The PDK used here is ASAP7 with modified .lib files: the timing, capacitance and power values were changed, while the .lef, .gds and wire RC files are unchanged. All results below are for the modified .lib, and differ from what the original PDK gives.

===== config.mk =====
export PLATFORM = asap7
export DESIGN_NAME = mem_bus_arbiter
export DESIGN_NICKNAME = d
export VERILOG_FILES = /design/src/rtl/mem_bus_arbiter.sv
export SDC_FILE = /design/constraint.sdc
export NUM_CORES = 1
export LEC_CHECK = 0
export BUFFER_PORTS_ARGS = -buffer_cell BUFx2_ASAP7_75t_R
export CAP_MARGIN = 20
export CORE_MARGIN = 1.2
export CORE_UTILIZATION = 46
export CORNER = TC
export DETAILED_ROUTE_END_ITERATION = 6
export GPL_ROUTABILITY_DRIVEN = 0
export GPL_TIMING_DRIVEN = 0
export PLACE_DENSITY_LB_ADDON = 0.2
export SKIP_LAST_GASP = 1
export SLEW_MARGIN = 20
export SYNTH_ARGS = -nofsm -noshare
export SYNTH_HDL_FRONTEND = slang
export SYNTH_SLANG_ARGS = --single-unit
export TC_NLDM_LIB_FILES = /design/modified/asap7sc7p5t_AO_RVT_TT_nldm_211120.lib /design/modified/asap7sc7p5t_INVBUF_RVT_TT_nldm_220122.lib /design/modified/asap7sc7p5t_OA_RVT_TT_nldm_211120.lib /design/modified/asap7sc7p5t_SIMPLE_RVT_TT_nldm_211120.lib /design/modified/asap7sc7p5t_SEQ_RVT_TT_nldm_220123.lib
export TNS_END_PERCENT = 30

===== constraint.sdc =====
# times in ps, capacitances in fF
create_clock -name clk -period 160 [get_ports clk]
set_input_delay 24 -clock clk [delete_from_list [all_inputs] [get_ports clk]]
set_output_delay 24 -clock clk [all_outputs]
set_load 1 [all_outputs]

===== src/rtl/mem_bus_arbiter.sv =====
// Two-master req/ack arbiter onto one single-port synchronous memory bus, one transaction in flight.
// Ties are round-robin by default; define MEM_ARB_FIXED_PRIO_EN to give master 0 fixed priority.
module mem_bus_arbiter #(
  parameter int addr_size = 16,
  parameter int word_size = 16
) (
  input  logic                 clk,
  input  logic                 reset,
  input  logic                 req0,
  input  logic                 req1,
  input  logic [addr_size-1:0] addr0,
  input  logic [addr_size-1:0] addr1,
  input  logic [word_size-1:0] wdata0,
  input  logic [word_size-1:0] wdata1,
  input  logic                 we0,
  input  logic                 we1,
  output logic [word_size-1:0] rdata0,
  output logic [word_size-1:0] rdata1,
  output logic                 ack0,
  output logic                 ack1,
  output logic [addr_size-1:0] mem_addr,
  output logic [word_size-1:0] mem_wdata,
  output logic                 mem_we,
  input  logic [word_size-1:0] mem_rdata
);

  typedef enum logic [1:0] {
    IDLE    = 2'd0,
    ISSUE   = 2'd1,
    CAPTURE = 2'd2
  } state_t;

  state_t                state_q, state_d;
  logic                  owner_q, owner_d;
  logic                  last_grant_q, last_grant_d;
  logic [addr_size-1:0]  mem_addr_q, mem_addr_d;
  logic [word_size-1:0]  mem_wdata_q, mem_wdata_d;
  logic                  mem_we_q, mem_we_d;
  logic [word_size-1:0]  rdata0_q, rdata0_d;
  logic [word_size-1:0]  rdata1_q, rdata1_d;
  logic                  ack0_q, ack0_d;
  logic                  ack1_q, ack1_d;
  logic                  elig0_s, elig1_s, pick1_s;

  // State and output registers, synchronous active-low reset.
  always_ff @(posedge clk) begin
    if (!reset) begin
      state_q      <= IDLE;
      owner_q      <= 1'b0;
      last_grant_q <= 1'b1;
      mem_addr_q   <= {addr_size{1'b0}};
      mem_wdata_q  <= {word_size{1'b0}};
      mem_we_q     <= 1'b0;
      rdata0_q     <= {word_size{1'b0}};
      rdata1_q     <= {word_size{1'b0}};
      ack0_q       <= 1'b0;
      ack1_q       <= 1'b0;
    end else begin
      state_q      <= state_d;
      owner_q      <= owner_d;
      last_grant_q <= last_grant_d;
      mem_addr_q   <= mem_addr_d;
      mem_wdata_q  <= mem_wdata_d;
      mem_we_q     <= mem_we_d;
      rdata0_q     <= rdata0_d;
      rdata1_q     <= rdata1_d;
      ack0_q       <= ack0_d;
      ack1_q       <= ack1_d;
    end
  end

  // Arbitration, next-state and next-output logic.
  always_comb begin
    state_d      = state_q;
    owner_d      = owner_q;
    last_grant_d = last_grant_q;
    mem_addr_d   = mem_addr_q;
    mem_wdata_d  = mem_wdata_q;
    mem_we_d     = mem_we_q;
    rdata0_d     = rdata0_q;
    rdata1_d     = rdata1_q;
    ack0_d       = 1'b0;
    ack1_d       = 1'b0;

    // A master being acked this cycle is not re-granted on the same edge.
    elig0_s = req0 & ~ack0_q;
    elig1_s = req1 & ~ack1_q;
`ifdef MEM_ARB_FIXED_PRIO_EN
    pick1_s = elig1_s & ~elig0_s;
`else
    pick1_s = elig1_s & (~elig0_s | ~last_grant_q);
`endif

    case (state_q)
      IDLE: begin
        if (elig0_s | elig1_s) begin
          owner_d      = pick1_s;
          last_grant_d = pick1_s;
          mem_addr_d   = pick1_s ? addr1 : addr0;
          mem_wdata_d  = pick1_s ? wdata1 : wdata0;
          mem_we_d     = pick1_s ? we1 : we0;
          state_d      = ISSUE;
        end else begin
          mem_addr_d  = {addr_size{1'b0}};
          mem_wdata_d = {word_size{1'b0}};
          mem_we_d    = 1'b0;
        end
      end
      ISSUE: begin
        mem_we_d = 1'b0;
        state_d  = CAPTURE;
      end
      CAPTURE: begin
        if (owner_q) begin
          rdata1_d = mem_rdata;
          ack1_d   = 1'b1;
        end else begin
          rdata0_d = mem_rdata;
          ack0_d   = 1'b1;
        end
        mem_addr_d  = {addr_size{1'b0}};
        mem_wdata_d = {word_size{1'b0}};
        mem_we_d    = 1'b0;
        state_d     = IDLE;
      end
      default: begin
        mem_addr_d  = {addr_size{1'b0}};
        mem_wdata_d = {word_size{1'b0}};
        mem_we_d    = 1'b0;
        state_d     = IDLE;
      end
    endcase
  end

  assign rdata0    = rdata0_q;
  assign rdata1    = rdata1_q;
  assign ack0      = ack0_q;
  assign ack1      = ack1_q;
  assign mem_addr  = mem_addr_q;
  assign mem_wdata = mem_wdata_q;
  assign mem_we    = mem_we_q;

endmodule

===== asap7_excerpts/config.mk =====
# From asap7/config.mk (excerpt)
# The design's config.mk overrides what is set with ?=.
export DONT_USE_CELLS          = *x1p*_ASAP7* *xp*_ASAP7*
export DONT_USE_CELLS          += SDF* ICG*
export IO_PLACER_H             ?= M4
export IO_PLACER_V             ?= M5
export MIN_ROUTING_LAYER       ?= M2
export MIN_CLK_ROUTING_LAYER   ?= M4
export MAX_ROUTING_LAYER       ?= M7

===== asap7_excerpts/tech.lef =====
# From asap7/lef/asap7_tech_1x_201209.lef (excerpt)
LAYER M1
  TYPE ROUTING ;
  DIRECTION VERTICAL ;
  PITCH 0.036 ;
  WIDTH 0.018 ;
END M1
LAYER M2
  TYPE ROUTING ;
  DIRECTION HORIZONTAL ;
  WIDTH 0.018 ;
  PITCH 0.045 0.036 ;
END M2
LAYER M3
  TYPE ROUTING ;
  DIRECTION VERTICAL ;
  PITCH 0.036 ;
  WIDTH 0.018 ;
END M3
LAYER M4
  TYPE ROUTING ;
  DIRECTION HORIZONTAL ;
  PITCH 0.048 ;
  WIDTH 0.024 ;
END M4
LAYER M5
  TYPE ROUTING ;
  DIRECTION VERTICAL ;
  PITCH 0.048 ;
  WIDTH 0.024 ;
END M5
LAYER M6
  TYPE ROUTING ;
  DIRECTION HORIZONTAL ;
  PITCH 0.064 ;
  WIDTH 0.032 ;
END M6
LAYER M7
  TYPE ROUTING ;
  DIRECTION VERTICAL ;
  PITCH 0.064 ;
  WIDTH 0.032 ;
  TYPE ROUTING ;
  DIRECTION VERTICAL ;
END M7
# From asap7/lef/asap7sc7p5t_28_R_1x_220121a.lef (excerpt)
SITE asap7sc7p5t
  CLASS CORE ;
  SIZE 0.054 BY 0.270 ;
END asap7sc7p5t

===== asap7_excerpts/setRC.tcl =====
# From asap7/setRC.tcl (excerpt)
# Resistance in kohm and capacitance in fF, per um of wire. Final timing uses extracted values instead.
set_layer_rc -layer M2 -resistance 4.62311E-02 -capacitance 1.84542E-01
set_layer_rc -layer M3 -resistance 3.63251E-02 -capacitance 1.53955E-01
set_layer_rc -layer M4 -resistance 2.03083E-02 -capacitance 1.89434E-01
set_layer_rc -layer M5 -resistance 1.93005E-02 -capacitance 1.71593E-01
set_layer_rc -layer M6 -resistance 1.18619E-02 -capacitance 1.76146E-01
set_layer_rc -layer M7 -resistance 1.25311E-02 -capacitance 1.47030E-01
set_wire_rc -signal -resistance 3.23151E-02 -capacitance 1.73323E-01
set_wire_rc -clock -resistance 5.13971E-02 -capacitance 1.44549E-01

===== asap7_excerpts/modified/cells.lib =====
/* modified .lib: these are not the original PDK's values */
/* An excerpt, not the whole library; the values are the modified ones that the flow read. It holds,
   for a selection of cell families, the type with the most total area after synthesis of run 1.
   Some cells of the worst setup path after synthesis of run 1 are included. Delay tables are given
   for some arcs of that path, cut to the rows and columns near its slews and loads. The other
   tables are samples, cut to their first index points. All files have the units and conditions of
   the first. Other cells, attributes and tables are omitted. */
/* /design/modified/asap7sc7p5t_AO_RVT_TT_nldm_211120.lib (modified) */
library (asap7sc7p5t_AO_RVT_TT_nldm_211120) {
  delay_model : table_lookup;
  capacitive_load_unit (1,ff);
  leakage_power_unit : "1pW";
  time_unit : "1ps";
  voltage_unit : "1V";
  nom_voltage : 0.7;
  lu_table_template (delay_template_7x7_x1) {
    variable_1 : input_net_transition;
    variable_2 : total_output_net_capacitance;
  }
  power_lut_template (power_template_7x7_x1) {
    variable_1 : input_transition_time;
    variable_2 : total_output_net_capacitance;
  }
  cell (AO22x1_ASAP7_75t_R) {
    area : 0.13122;
    leakage_power () {
      value : 207.286;
    }
    pin (Y) {
      direction : output;
      function : "(A1 * A2) + (B1 * B2)";
      max_capacitance : 46.08;
      timing () {
        related_pin : "A1";
        timing_sense : positive_unate;
        timing_type : combinational;
        cell_rise (delay_template_7x7_x1) {
          index_1 ("5, 10, 20");
          index_2 ("0.72, 1.44, 2.88");
          values ( \
            "14.2479, 16.681, 20.9303", \
            "15.0505, 17.4818, 21.7312", \
            "16.6155, 19.0412, 23.2925" \
          );
        }
      }
      internal_power () {
        related_pin : "B2";
        when : "(!A1 * !A2 * B1)";
        rise_power (power_template_7x7_x1) {
          index_1 ("5, 10");
          index_2 ("0.72, 1.44, 2.88");
          values ( \
            "0.109974, 0.114481, 0.118747", \
            "0.106975, 0.111022, 0.115383" \
          );
        }
      }
    }
    pin (A1) {
      direction : input;
      capacitance : 0.335957;
    }
    pin (A2) {
      direction : input;
      capacitance : 0.367718;
    }
    pin (B1) {
      direction : input;
      capacitance : 0.357239;
    }
    pin (B2) {
      direction : input;
      capacitance : 0.381098;
    }
  }
}
/* /design/modified/asap7sc7p5t_INVBUF_RVT_TT_nldm_220122.lib (modified) */
library (asap7sc7p5t_INVBUF_RVT_TT_nldm_211120) {
  lu_table_template (delay_template_7x7_x1) {
    variable_1 : input_net_transition;
    variable_2 : total_output_net_capacitance;
  }
  power_lut_template (power_template_7x7_x1) {
    variable_1 : input_transition_time;
    variable_2 : total_output_net_capacitance;
  }
  cell (BUFx2_ASAP7_75t_R) {
    area : 0.0729;
    leakage_power () {
      value : 125.512;
    }
    pin (Y) {
      direction : output;
      function : "A";
      max_capacitance : 92.16;
      timing () {
        related_pin : "A";
        timing_sense : positive_unate;
        timing_type : combinational;
        cell_rise (delay_template_7x7_x1) {
          index_1 ("5, 10, 20");
          index_2 ("1.44, 2.88");
          values ( \
            "10.6262, 12.7067", \
            "11.7417, 13.7784", \
            "13.7688, 15.8193" \
          );
        }
      }
      internal_power () {
        related_pin : "A";
        rise_power (power_template_7x7_x1) {
          index_1 ("5, 10, 20");
          index_2 ("1.44, 2.88");
          values ( \
            "0.182483, 0.191209", \
            "0.178655, 0.186657", \
            "0.170689, 0.175797" \
          );
        }
      }
    }
    pin (A) {
      direction : input;
      capacitance : 0.507565;
    }
  }
  cell (INVx1_ASAP7_75t_R) {
    area : 0.04374;
    leakage_power () {
      value : 52.6936;
    }
    pin (Y) {
      direction : output;
      function : "!A";
      max_capacitance : 46.08;
      timing () {
        related_pin : "A";
        timing_sense : negative_unate;
        timing_type : combinational;
        cell_rise (delay_template_7x7_x1) {
          index_1 ("5, 10");
          index_2 ("0.72, 1.44, 2.88");
          values ( \
            "4.76593, 6.79046, 10.7471", \
            "6.00256, 8.01497, 11.9459" \
          );
        }
      }
    }
    pin (A) {
      direction : input;
      capacitance : 0.619928;
    }
  }
}
/* /design/modified/asap7sc7p5t_OA_RVT_TT_nldm_211120.lib (modified) */
library (asap7sc7p5t_OA_RVT_TT_nldm_211120) {
  lu_table_template (delay_template_7x7_x1) {
    variable_1 : input_net_transition;
    variable_2 : total_output_net_capacitance;
  }
  cell (OA211x2_ASAP7_75t_R) {
    area : 0.11664;
    leakage_power () {
      value : 158.446;
    }
    pin (Y) {
      direction : output;
      function : "(A1 * B * C) + (A2 * B * C)";
      max_capacitance : 92.16;
    }
    pin (A1) {
      direction : input;
      capacitance : 0.409997;
    }
    pin (A2) {
      direction : input;
      capacitance : 0.434203;
    }
    pin (B) {
      direction : input;
      capacitance : 0.330802;
    }
    pin (C) {
      direction : input;
      capacitance : 0.339741;
    }
  }
  cell (OA21x2_ASAP7_75t_R) {
    area : 0.10206;
    pin (Y) {
      direction : output;
      function : "(A1 * B) + (A2 * B)";
      max_capacitance : 92.16;
      timing () {
        related_pin : "A1";
        timing_sense : positive_unate;
        timing_type : combinational;
        cell_rise (delay_template_7x7_x1) {
          index_1 ("20, 40, 80");
          index_2 ("1.44, 2.88");
          values ( \
            "23.526, 26.8198", \
            "28.5928, 31.9578", \
            "35.5735, 39.029" \
          );
        }
      }
    }
    pin (A1) {
      direction : input;
      capacitance : 0.465935;
    }
    pin (A2) {
      direction : input;
      capacitance : 0.491308;
    }
    pin (B) {
      direction : input;
      capacitance : 0.481029;
    }
  }
}
/* /design/modified/asap7sc7p5t_SIMPLE_RVT_TT_nldm_211120.lib (modified) */
library (asap7sc7p5t_SIMPLE_RVT_TT_nldm_211120) {
  lu_table_template (delay_template_7x7_x1) {
    variable_1 : input_net_transition;
    variable_2 : total_output_net_capacitance;
  }
  cell (AND3x1_ASAP7_75t_R) {
    area : 0.08748;
    leakage_power () {
      value : 103.783;
    }
    pin (Y) {
      direction : output;
      function : "(A * B * C)";
      max_capacitance : 46.08;
    }
    pin (A) {
      direction : input;
      capacitance : 0.719501;
    }
    pin (B) {
      direction : input;
      capacitance : 0.674678;
    }
    pin (C) {
      direction : input;
      capacitance : 0.673794;
    }
  }
  cell (AND4x1_ASAP7_75t_R) {
    area : 0.10206;
    pin (Y) {
      direction : output;
      function : "(A * B * C * D)";
      max_capacitance : 46.08;
      timing () {
        related_pin : "D";
        timing_sense : positive_unate;
        timing_type : combinational;
        cell_rise (delay_template_7x7_x1) {
          index_1 ("20, 40, 80");
          index_2 ("0.72, 1.44, 2.88");
          values ( \
            "38.1459, 43.0882, 51.39", \
            "41.2409, 46.2485, 54.5793", \
            "45.8929, 50.9961, 59.5192" \
          );
        }
      }
    }
    pin (A) {
      direction : input;
      capacitance : 0.725436;
    }
    pin (B) {
      direction : input;
      capacitance : 0.674076;
    }
    pin (C) {
      direction : input;
      capacitance : 0.670151;
    }
    pin (D) {
      direction : input;
      capacitance : 0.69269;
    }
  }
  cell (NAND2x1_ASAP7_75t_R) {
    area : 0.08748;
    leakage_power () {
      value : 174.26;
    }
    pin (Y) {
      direction : output;
      function : "(!A) + (!B)";
      max_capacitance : 46.08;
      timing () {
        related_pin : "A";
        timing_sense : negative_unate;
        timing_type : combinational;
        cell_rise (delay_template_7x7_x1) {
          index_1 ("20, 40");
          index_2 ("0.72, 1.44");
          values ( \
            "17.0108, 20.2549", \
            "23.038, 27.3459" \
          );
        }
      }
    }
    pin (A) {
      direction : input;
      capacitance : 1.0991;
    }
    pin (B) {
      direction : input;
      capacitance : 1.09927;
    }
  }
  cell (NOR2x1_ASAP7_75t_R) {
    area : 0.08748;
    leakage_power () {
      value : 168.229;
    }
    pin (Y) {
      direction : output;
      function : "(!A * !B)";
      max_capacitance : 46.08;
      timing () {
        related_pin : "A";
        timing_sense : negative_unate;
        timing_type : combinational;
        cell_rise (delay_template_7x7_x1) {
          index_1 ("5, 10");
          index_2 ("0.72, 1.44");
          values ( \
            "6.45732, 8.40936", \
            "7.50346, 9.4709" \
          );
        }
      }
    }
    pin (A) {
      direction : input;
      capacitance : 0.991346;
    }
    pin (B) {
      direction : input;
      capacitance : 1.00701;
    }
  }
  cell (OR2x2_ASAP7_75t_R) {
    area : 0.08748;
    pin (Y) {
      direction : output;
      function : "(A) + (B)";
      max_capacitance : 92.16;
      timing () {
        related_pin : "B";
        timing_sense : positive_unate;
        timing_type : combinational;
        cell_rise (delay_template_7x7_x1) {
          index_1 ("10, 20, 40");
          index_2 ("2.88, 5.76");
          values ( \
            "23.269, 29.4092", \
            "26.5609, 32.6838", \
            "32.2638, 38.4495" \
          );
        }
      }
    }
    pin (A) {
      direction : input;
      capacitance : 0.60806;
    }
    pin (B) {
      direction : input;
      capacitance : 0.624917;
    }
  }
  cell (OR3x1_ASAP7_75t_R) {
    area : 0.08748;
    leakage_power () {
      value : 114.592;
    }
    pin (Y) {
      direction : output;
      function : "(A) + (B) + (C)";
      max_capacitance : 46.08;
    }
    pin (A) {
      direction : input;
      capacitance : 0.709811;
    }
    pin (B) {
      direction : input;
      capacitance : 0.663674;
    }
    pin (C) {
      direction : input;
      capacitance : 0.664018;
    }
  }
}
/* /design/modified/asap7sc7p5t_SEQ_RVT_TT_nldm_220123.lib (modified) */
library (asap7sc7p5t_SEQ_RVT_TT_nldm_220123) {
  lu_table_template (delay_template_7x7) {
    variable_1 : input_net_transition;
    variable_2 : total_output_net_capacitance;
  }
  power_lut_template (passive_power_template_7x1) {
    variable_1 : input_transition_time;
  }
  cell (DFFHQNx1_ASAP7_75t_R) {
    area : 0.2916;
    leakage_power () {
      value : 273.387;
    }
    pin (QN) {
      direction : output;
      function : "IQN";
      max_capacitance : 46.08;
      timing () {
        related_pin : "CLK";
        timing_sense : non_unate;
        timing_type : rising_edge;
        cell_fall (delay_template_7x7) {
          index_1 ("5, 10");
          index_2 ("0.72, 1.44, 2.88, 5.76");
          values ( \
            "41.7648, 46.5788, 54.2293, 65.6615", \
            "43.3645, 48.1772, 55.8285, 67.261" \
          );
        }
      }
    }
    pin (CLK) {
      direction : input;
      capacitance : 0.465241;
      internal_power () {
        when : "(!D * !QN)";
        fall_power (passive_power_template_7x1) {
          index_1 ("5, 10, 20");
          values ( \
            "0.929616, 0.924056, 0.9145" \
          );
        }
      }
    }
    pin (D) {
      direction : input;
      capacitance : 0.547646;
    }
    ff (IQN,IQNN) {
      clocked_on : "CLK";
      next_state : "!D";
    }
  }
}

The following results are with the modified .lib, not the original.
; ---- The excerpt's cells in the synthesized netlist of run 1
[synth_cell_usage]
columns = cell, count, total_area_um2
row1 = DFFHQNx1, 71, 20.704
row2 = BUFx2, 92, 6.707
row3 = AO22x1, 32, 4.199
row4 = OA211x2, 33, 3.849
row5 = INVx1, 70, 3.062
row6 = AND3x1, 34, 2.974
row7 = NAND2x1, 33, 2.887
row8 = NOR2x1, 4, 0.350
row9 = OR3x1, 3, 0.262
row10 = OA21x2, 2, 0.204
row11 = AND4x1, 1, 0.102
row12 = OR2x2, 1, 0.087
row13 = types not in the excerpt (6), 44, 5.045
row14 = all cells, 420, 50.432

; ---- Worst setup path after synthesis of run 1, arc by arc
; OpenSTA, ideal clock, no wires.
[synth_launch]
kind = register to register
launch_clock_arrival_ps = 0.0
[synth_path_arcs]
columns = cell, arc, edges, input_slew_ps, fanout, load_cap_fF, cell_delay_ps, t_out_ps
row1 = DFFHQNx1, CLK->QN, rise->fall, 0.0, 3, 2.25, 49.3, 49.3
row2 = NAND2x1, A->Y, fall->rise, 28.2, 2, 1.43, 23.1, 72.4
row3 = OR2x2, B->Y, rise->rise, 25.2, 7, 3.65, 29.7, 102.0
row4 = AND4x1, D->Y, rise->rise, 20.9, 2, 1.11, 41.0, 143.0
row5 = OA21x2, A1->Y, rise->rise, 22.0, 1, 0.55, 22.0, 165.0
[synth_path_end]
t_arrival_ps = 165.0
required_time_ps = 145.2
setup_slack_ps = -19.8

The following results are with the modified .lib, not the original.
==> key figures, run 1 <==
STA
  – Setup Viol. Count Final: 69
  – Slew HR: 84.7%
  – Clk_skew: 3.04 ps
  – Worst setup slack after layout: -28.6 ps
  – FMAX: 5.30 GHz
  – RSZ-0062 raised after global routing: true
  – Max-slew violations: 0
  – Setup TNS: -1340 ps
  – Post-route minimum period: 189 ps
  – Worst-Margin Slew: 48.9 ps
  – Period Utilization, post-route: 118%
  – Final Hold Fails: 0

Clock network
  – Reg clk slew, reported paths: 19 ps
  – Clk root buf: BUFx2
  – Hold Buf Count CTS: 0
  – CTS Buf Count: 9
  – Clock tree buffer depth: 2
  – H-tree depth: 3
  – TritonCTS clock tree: done
  – Clk Latency, worst-skew pair: 36 ps
  – CTS Sinks: 71

Global route
  – Total track usage: 8.65%
  – M4 usage: 4.21%
  – GRT busiest layer: M2
  – M2 Use GR: 17.6%
  – Largest net degree at the start of global routing: 11
  – GR Overflow Total: 0
  – Vias in the first global route: 4151
  – First-pass GRT wire length: 1.84 mm
  – M3 usage: 15.9%

Routing
  – Post-route ant nets: 0
  – Total routed wirelength: 1.20 mm
  – DRC violations left: 0
  – DR iter-0 viols: 82
  – Vias per std cell: 6.28
  – Total number of vias: 4223
  – Avg WL per Cell: 1.79 um
  – DRT Pass-1 Iters: 4

Worst setup path
  – Crit path launch type: register
  – Worst Setup End Kind: register
  – Cell chain of the critical path: NAND2x1 -> OR2x2 -> AND4x1 -> OA21x2
  – Worst Path Required: 186 ps
  – WP buf/inv: 0
  – Crit-path max FO: 6
  – Slowest CP cell: DFFHQNx1
  – Worst path top cell family by delay: simple AND/OR/NAND/NOR gates
  – Slowest stage delay, CP: 59 ps
  – Crit Path Class: reg -> reg
  – CP arrival: 214 ps

Synth
  – Post-synthesis adder-cell area fraction: 0%
  – Main flop type after synthesis: DFFHQNx1
  – Synthesized area: 50.4 um2
  – Post-synthesis simple-gate area fraction: 14.1%
  – Yosys top cell by area: DFFHQNx1
  – Top cells by area, synth: DFFHQNx1, BUFx2, AO22x1
  – Async S/R FF share, synth: 0%
  – Seq/Total Area, Yosys: 41.1%
  – Syn Nets: 506
  – Post-Syn Area per Cell: 0.120 um2
  – Synth Instances: 420
  – XOR/XNOR Fraction of Synth Area: 0%
  – Post-synth top area share: 41.1%
  – Count of warnings emitted by yosys: 1
  – Library cells used by synthesis: 18
  – Post-synth top cells: BUFx2, DFFHQNx1, INVx1
  – Largest family of logic cells by synthesized area: compound AO/OA/AOI/OAI gates
  – Register bit total from synthesis: 71
  – Top-count cell post-synth: BUFx2
  – Complex-gate fraction of the synthesized area: 24.0%

Placed design
  – Placed insts: 648
  – Post-detail-place hpwl: 906 um
  – Buffers added on ports: 152

Die
  – Die extent in y: 12.9 um
  – Core ar.: 107 um2
  – Starting Density: 47.2%
  – Die width: 12.9 um
  – # rows: 38
  – Io pins: 153
  – Area of the die: 166 um2

Power
  – LEAKAGE: 73.5 nW
  – Power Density: 22400 mW/mm2
  – Maximum vdd drop: 10.4 mV

Hold path
  – Hold Crit Class: in -> reg

Cells and area
  – Multi-input logic area: 19.4 um2
  – Storage element area: 20.7 um2
  – Area grow syn2layout: 33.0%
  – Layout cell share with drive strength beyond 1: 53.4%
  – Cell Count, Final, Fillers Out: 672
  – # diodes: 0
  – Fill cells: 624
  – Final net count: 680

Outcome
  – Status: finished with violations
  – Failing checks: setup timing

Job
  – Max cap viols: 0
-- power by group --
| group | leakage [nW] | internal, mW | switching [mW] |
|---|---|---|---|
| combinational | 53.7 | 0.182 | 0.112 |
| sequential | 18.8 | 0.930 | 0.0151 |
| clock | 0.994 | 0.0980 | 0.163 |
| total | 73.5 | 1.21 | 0.291 |
-- logic make-up (layout without fill, tap and decap cells) --
family	after synthesis	after routing
buffers and inverters	169	345
AO/OA/AOI/OAI	100	100
flip-flops	71	71
AND/OR/NAND/NOR	80	80
-- through the flow --
stage	power [mW]	area (um2)	worst slack [ps]	hold slack [ps]	util [%]
2_1_floorplan	1.16	50.9	-16.2	45.1	-
6_report	1.50	67.1	-28.6	11.9	62.7
3_5_place_dp	1.25	64.2	-28.8	59.3	60.0
4_1_cts	1.50	66.3	-26.6	9.65	62.0
3_3_place_gp	1.25	64.2	-26.8	59.2	60.0
5_1_grt	1.54	67.1	-32.7	6.78	62.7
-- final timing paths --
check                        startpoint                    endpoint  slack, ps  cells after the start
max                     ack0$_SDFF_PN0_        owner_q$_SDFFE_PN0P_        -29                      4
min                        mem_rdata[5]      rdata1[5]$_SDFFE_PN0P_         12                      2
max reg2reg             ack0$_SDFF_PN0_        owner_q$_SDFFE_PN0P_        -29                      4
min reg2reg  mem_wdata[15]$_SDFFE_PN0N_  mem_wdata[15]$_SDFFE_PN0N_         59                      3
-- placed cells by master, fill, tap and decap left out, drive strengths merged --
cell	synthesis	final
BUF	99	274
NAND2	33	33
AO32	32	32
OA21	2	2
NOR2	4	4
OR3	3	3
INV	70	71
AND2	4	4
DFFHQN	71	71
AND4	1	1
OAI21	1	1
AO22	32	32
OR2	1	1
OA211	33	33
AND3	34	34
-- layout make-up --
class	count	area share, %
clock buffers	12	1.50
repair buffers	170	19.0
well taps	76	3.30
inverters	70	4.56
plain buffers	92	11.7
flip-flops and latches	71	30.9
multi-input cells	180	28.9
clock inverters	1	0.0869
-- sequential cells by signal, summed over array words and instances, names as in the netlist --
| signal | flops |
|---|---|
| rdata1 | 16 |
| state_q | 2 |
| owner_q | 1 |
| mem_wdata | 16 |
| mem_addr | 16 |
| last_grant_q | 1 |
| rdata0 | 16 |
| ack1 | 1 |
| mem_we | 1 |
| ack0 | 1 |
-- worst reg2reg max path, stage by stage, from the launching register on --
cell and delay [ps]:
DFFHQNx1 59, NAND2x1 22, OR2x2 31, AND4x1 45, OA21x2 22
-- what timing repair did --
action,in CTS,in global routing
setup buffers,10,6
gates resized for setup,13,4
cloned,1,1
pin swaps,8,2
endpoints found under the setup margin,69,69
-- layer usage --
layer  part of all wire (%)  vias to the layer above  wire length (um)
M7                        0                        -                 0
M4                       11                      108               133
M2                       36                     2126               433
M5                      8.7                        0               104
M1                        -                     1707                 -
M3                       44                      282               529
M6                        0                        0                 0
Power figures use the tool's default switching activity.
==> run 2, diff against run 1 <==
--- a/config.mk
+++ b/config.mk
@@ -5,10 +5,11 @@
 export SDC_FILE = /design/constraint.sdc
 export NUM_CORES = 1
 export LEC_CHECK = 0
+export ABC_AREA = 1
 export BUFFER_PORTS_ARGS = -buffer_cell BUFx2_ASAP7_75t_R
 export CAP_MARGIN = 20
 export CORE_MARGIN = 1.2
-export CORE_UTILIZATION = 46
+export CORE_UTILIZATION = 48
 export CORNER = TC
 export DETAILED_ROUTE_END_ITERATION = 6
 export GPL_ROUTABILITY_DRIVEN = 0
The following results are with the modified .lib, not the original.
==> key figures, run 2 <==
Outcome
  – Status: finished clean

Clock network
  – Clock tree buffer depth: 2
  – CTS Sinks: 71
  – Clk Latency, worst-skew pair: 37 ps
  – CTS Buf Count: 9
  – Clk root buf: BUFx4
  – H-tree depth: 3
  – Reg clk slew, reported paths: 14 ps
  – TritonCTS clock tree: done

Routing
  – Avg WL per Cell: 1.78 um
  – M4 routed WL: 112 um
  – Total number of vias: 4496
  – DRT M2 WL: 526 um
  – DRT Pass-1 Iters: 4
  – Vias per std cell: 5.95
  – M3 Routed Length: 609 um
  – Post-route ant nets: 0
  – DR iter-0 viols: 54
  – Total routed wirelength: 1.35 mm
  – DRC violations left: 0

Synth
  – Synthesized area: 62.1 um2
  – Register bit total from synthesis: 71
  – Seq/Total Area, Yosys: 33.3%
  – Post-synth top area share: 33.3%
  – Post-Syn Area per Cell: 0.129 um2
  – Main flop type after synthesis: DFFHQNx1
  – Library cells used by synthesis: 20
  – Synth Instances: 480
  – Yosys top cell by area: DFFHQNx1
  – Async S/R FF share, synth: 0%
  – Syn Nets: 566
  – Post-synth top cells: INVx1, DFFHQNx1, AO21x1
  – Count of warnings emitted by yosys: 1
  – Top cells by area, synth: DFFHQNx1, AO31x2, INVx1
  – Top-count cell post-synth: INVx1

Worst setup path
  – Worst setup path startpoint: state_q[0]$_SDFFE_PN0P_
  – R2r setup slk: 2 ps
  – Worst Setup End Kind: register
  – CP arrival: 184 ps
  – WP buf/inv: 4
  – Crit path capture: rdata1[11]$_SDFFE_PN0P_
  – Cell chain of the critical path: INVx2 -> NOR2x2 -> INVx2 -> NOR2x2 -> INVx4 -> BUFx6f -> AO21x1 -> AOI21x1
  – Slowest stage delay, CP: 54 ps
  – Slowest CP cell: DFFHQNx1
  – Crit-path max FO: 10
  – Worst r2r path cells: 8
  – Worst Path Required: 186 ps
  – Worst path top cell family by delay: flip-flops
  – Crit path launch type: register
  – Logic depth of the worst path, buffers included: 8
  – Crit Path Class: reg -> reg
  – Worst R2R Start: state_q[0]$_SDFFE_PN0P_
  – RR Endpoint: rdata1[11]$_SDFFE_PN0P_

STA
  – Max-slew violations: 0
  – Slew HR: 85.2%
  – RSZ-0062 raised after global routing: true
  – Clk_skew: 2.33 ps
  – Final Hold Fails: 0
  – Worst-Margin Slew: 47.2 ps
  – FMAX: 6.32 GHz
  – Hold WS: 4.68 ps
  – Post-route minimum period: 158 ps
  – Period Utilization, post-route: 98.9%
  – Setup Viol. Count Final: 0

Power
  – Net load switching power: 0.387 mW
  – Combinational share of power: 20.9%
  – Share of power burned in registers: 58.8%
  – Power Total: 1.65 mW
  – Clk pwr share: 20.3%
  – LEAKAGE: 79.2 nW
  – Maximum vdd drop: 12.0 mV
  – Power Density: 20800 mW/mm2
  – Switching part of the total: 23.5%
  – Internal Pwr Total: 1.26 mW

Die
  – Die width: 13.8 um
  – Starting Density: 49.7%
  – Core ar.: 125 um2
  – Area of the die: 190 um2
  – Die extent in y: 13.8 um
  – # rows: 41
  – Io pins: 153

Cells and area
  – Post-route cell area: 79.2 um2
  – Layout cell share with drive strength beyond 1: 40.8%
  – # diodes: 0
  – Commonest non-fill, non-tap cell in the layout: BUFx2
  – Final net count: 755
  – Commonest cells after routing, fill and taps aside: BUFx2, INVx1, DFFHQNx1, AO21x1
  – Utilization after layout: 63.4%
  – Area grow syn2layout: 27.6%
  – Fill cells: 693

Placed design
  – Post-detail-place hpwl: 1.06 mm
  – Cell Area, Placed: 75.6 um2
  – Buffers added on ports: 152

Global route
  – Vias in the first global route: 4671
  – Largest net degree at the start of global routing: 12
  – Total track usage: 8.81%
  – First-pass GRT wire length: 2.19 mm
  – GR Overflow Total: 0

Hold path
  – Hold Crit Class: in -> reg

Job
  – Max cap viols: 0
run 2: area by class of cell:
type / count / area [um2] / area share, %
Multi-Input combinational cell: 214 / 31.3 / 39.5
Sequential cell: 71 / 20.7 / 26.1
Timing Repair Buffer: 178 / 13.1 / 16.5
Inverter: 162 / 7.25 / 9.15
Buffer: 33 / 2.96 / 3.74
Tap cell: 82 / 2.39 / 3.02
Clock buffer: 13 / 1.30 / 1.64
Clock inverter: 3 / 0.204 / 0.258
run 2: cells by family after synthesis:
family                 after synthesis  share of synthesized area [%]
flip-flops                          71                           33.3
AND/OR/NAND/NOR                     49                           11.8
buffers and inverters              195                           16.3
AO/OA/AOI/OAI                      165                           38.6
run 2: power groups by stage:
stage	clock network, mW	logic, mW	registers, mW
2_1_floorplan	0	0.232	0.992
3_3_place_gp	0	0.329	0.995
3_5_place_dp	0	0.332	0.996
4_1_cts	0.338	0.341	0.972
5_1_grt	0.355	0.364	0.972
6_report	0.335	0.345	0.970
run 2: per-stage QoR:
stage,setup slack (ps),setup TNS (ps),std cells
6_report,1.69,0,756
5_1_grt,-4.73,-33.4,756
4_1_cts,-0.438,-0.438,749
3_5_place_dp,-6.97,-82.2,714
3_3_place_gp,-4.77,-47.3,714
2_1_floorplan,5.56,0,480
run 2: metal layers:
layer  up-vias  GRT usage [%]  share of wire [%]
M1        1890              -                  -
M6           0              0                  0
M7           -              0                  0
M4          88           3.11                8.3
M3         243           16.7                 45
M2        2275           18.8                 39
M5           0           4.79                7.4
run 2: repair_timing:
item,CTS,global route
hold buffers,18,0
setup endpoints to repair,16,49
endpoints found under the hold margin,17,0
pin swaps,1,0
gates resized for setup,0,5
setup buffers,1,7
run 2: worst min path at each step:
stage | cells past startpoint | end | start
3_5_place_dp | 3 | rdata1[9]$_SDFFE_PN0P_ | mem_rdata[9]
3_3_place_gp | 3 | rdata1[8]$_SDFFE_PN0P_ | mem_rdata[8]
6_report | 4 | rdata1[5]$_SDFFE_PN0P_ | mem_rdata[5]
2_1_floorplan | 2 | rdata1[10]$_SDFFE_PN0P_ | mem_rdata[10]
4_1_cts | 4 | rdata1[5]$_SDFFE_PN0P_ | mem_rdata[5]
5_1_grt | 4 | rdata1[5]$_SDFFE_PN0P_ | mem_rdata[5]
run 2: worst min-delay path, stage by stage:
cell	delay [ps]
BUFx2	9
BUFx2	10
INVx1	6
AOI21x1	6
==> run 3, diff against run 2 <==
--- a/config.mk
+++ b/config.mk
@@ -8,13 +8,16 @@
 export ABC_AREA = 1
 export BUFFER_PORTS_ARGS = -buffer_cell BUFx2_ASAP7_75t_R
 export CAP_MARGIN = 20
+export CELL_PAD_IN_SITES_DETAIL_PLACEMENT = 0
+export CELL_PAD_IN_SITES_GLOBAL_PLACEMENT = 1
 export CORE_MARGIN = 1.2
-export CORE_UTILIZATION = 48
+export CORE_UTILIZATION = 36
 export CORNER = TC
 export DETAILED_ROUTE_END_ITERATION = 6
 export GPL_ROUTABILITY_DRIVEN = 0
 export GPL_TIMING_DRIVEN = 0
 export PLACE_DENSITY_LB_ADDON = 0.2
+export REMOVE_ABC_BUFFERS = 1
 export SKIP_LAST_GASP = 1
 export SLEW_MARGIN = 20
 export SYNTH_ARGS = -nofsm -noshare
The following results are with the modified .lib, not the original.
==> key figures, run 3 (synthesis gave the netlist of run 2 again) <==
Clock network
  – H-tree depth: 3
  – CTS Buf Count: 9
  – TritonCTS clock tree: done
  – Clk Latency, worst-skew pair: 38 ps
  – CTS Sinks: 71
  – Clock tree buffer depth: 2
  – Reg clk slew, reported paths: 17 ps
  – Clk root buf: BUFx4

Routing
  – Total number of vias: 4648
  – DRT M2 WL: 573 um
  – Avg WL per Cell: 1.96 um
  – DRC violations left: 0
  – M4 routed WL: 115 um
  – Vias per std cell: 6.00
  – Post-route ant nets: 0
  – DRT Pass-1 Iters: 4
  – Total routed wirelength: 1.52 mm
  – DR iter-0 viols: 70
  – M3 Routed Length: 709 um

Power
  – LEAKAGE: 84.8 nW
  – Power Total: 1.70 mW
  – Power Density: 20600 mW/mm2
  – Maximum vdd drop: 5.13 mV

STA
  – Setup TNS: 0 ps
  – Setup Viol. Count Final: 0
  – Period Utilization, post-route: 99.7%
  – Post-route minimum period: 159 ps
  – Final Hold Fails: 0
  – Max-slew violations: 0
  – Clk_skew: 1.84 ps
  – RSZ-0062 raised after global routing: true
  – Slew HR: 72.4%
  – Worst-Margin Slew: 88.4 ps
  – FMAX: 6.27 GHz

Worst setup path
  – Cell mode on critical path: NOR2x2
  – CP arrival: 187 ps
  – Worst Setup End Kind: register
  – Cell chain of the critical path: BUFx3 -> NOR2x2 -> INVx2 -> NOR2x2 -> INVx4 -> AOI21x1
  – Crit-path max FO: 17
  – Crit Path Class: reg -> reg
  – Slowest stage delay, CP: 52 ps
  – Slowest CP cell: DFFHQNx1
  – Crit path launch type: register
  – Worst Path Required: 188 ps

Global route
  – Total track usage: 7.71%
  – GR Overflow Total: 0
  – Largest net degree at the start of global routing: 35
  – First-pass GRT wire length: 2.37 mm
  – Vias in the first global route: 4841

Die
  – Starting Density: 36.7%
  – Die extent in y: 15.5 um
  – Core ar.: 169 um2
  – # rows: 48
  – Die width: 15.5 um
  – Area of the die: 241 um2
  – Io pins: 153

Cells and area
  – Utilization after layout: 48.9%
  – Area grow syn2layout: 33.4%
  – Post-route cell area: 82.9 um2
  – Commonest non-fill, non-tap cell in the layout: BUFx2
  – Layout cell share with drive strength beyond 1: 41.7%
  – Fill cells: 946
  – Final net count: 760
  – Commonest cells after routing, fill and taps aside: BUFx2, INVx1, DFFHQNx1, AO21x1
  – Multi-input logic area: 32.1 um2
  – Storage element area: 20.7 um2
  – # diodes: 0
  – Cell Count, Final, Fillers Out: 775

Placed design
  – Placed insts: 701
  – Buffers added on ports: 152
  – Cell Area, Placed: 74.8 um2
  – Post-detail-place hpwl: 999 um

Outcome
  – Status: finished clean

Hold path
  – Hold Crit Class: in -> reg

Job
  – Max cap viols: 0
==> run 3: layer usage <==
layer	global-route usage (%)	vias up	part of all wire (%)
M7	0	-	0
M2	15.7	2409	38
M3	15.0	224	47
M6	0	0	0
M4	2.80	112	7.6
M5	4.36	0	7.8
M1	-	1903	-
==> run 3: cell type report <==
type,count,area share [%]
clock buffers,10,1.25
clock inverters,6,0.651
inverters,162,8.92
multi-input cells,217,38.8
flip-flops and latches,71,25.0
well taps,96,3.38
repair buffers,213,22.0
==> run 3: final timing paths <==
| check | from | endpoint | slack (ps) | depth (start not counted) |
|---|---|---|---|---|
| hold reg to reg | rdata0[14]$_SDFFE_PN0P_ | rdata0[14]$_SDFFE_PN0P_ | 44 | 1 |
| setup reg to reg | state_q[1]$_SDFFE_PN0P_ | rdata0[1]$_SDFFE_PN0P_ | 0.5 | 6 |
| hold / removal | mem_rdata[7] | rdata1[7]$_SDFFE_PN0P_ | 3 | 4 |
| setup / recovery | state_q[1]$_SDFFE_PN0P_ | rdata0[1]$_SDFFE_PN0P_ | 0.5 | 6 |
==> run 3: power by group <==
group	leakage (nW)	internal [mW]	total, mW	switching [mW]
clock	1.77	0.145	0.358	0.213
combinational	64.1	0.188	0.379	0.190
sequential	18.9	0.940	0.968	0.0277
==> run 3: worst max-delay path: cells and delay by family, from the launching register on <==
kind                   cells  cell delay (ps)
AOI/OAI and AO/OA          1               12
DFF                        1               52
buffers and inverters      3               45
and+or+nand+nor            2               29
==> run 3: through the flow <==
| stage | setup WS, ps | hold slack (ps) |
|---|---|---|
| after detailed placement | -78.0 | 35.9 |
| after CTS | -14.2 | 1.42 |
| after global placement | -153 | 35.5 |
| after global routing | -5.50 | 0.408 |
| final | 0.528 | 3.02 |
| after floorplan | -114 | 24.8 |
==> run 3: what timing repair did <==
item / in CTS / in global routing
hold buffers: 18 / 0
gates cloned: 5 / 0
endpoints found under the setup margin: 70 / 68
pin swaps: 3 / 2
gates resized for setup: 19 / 3
setup buffers: 12 / 23
hold endpoints to repair: 17 / 0
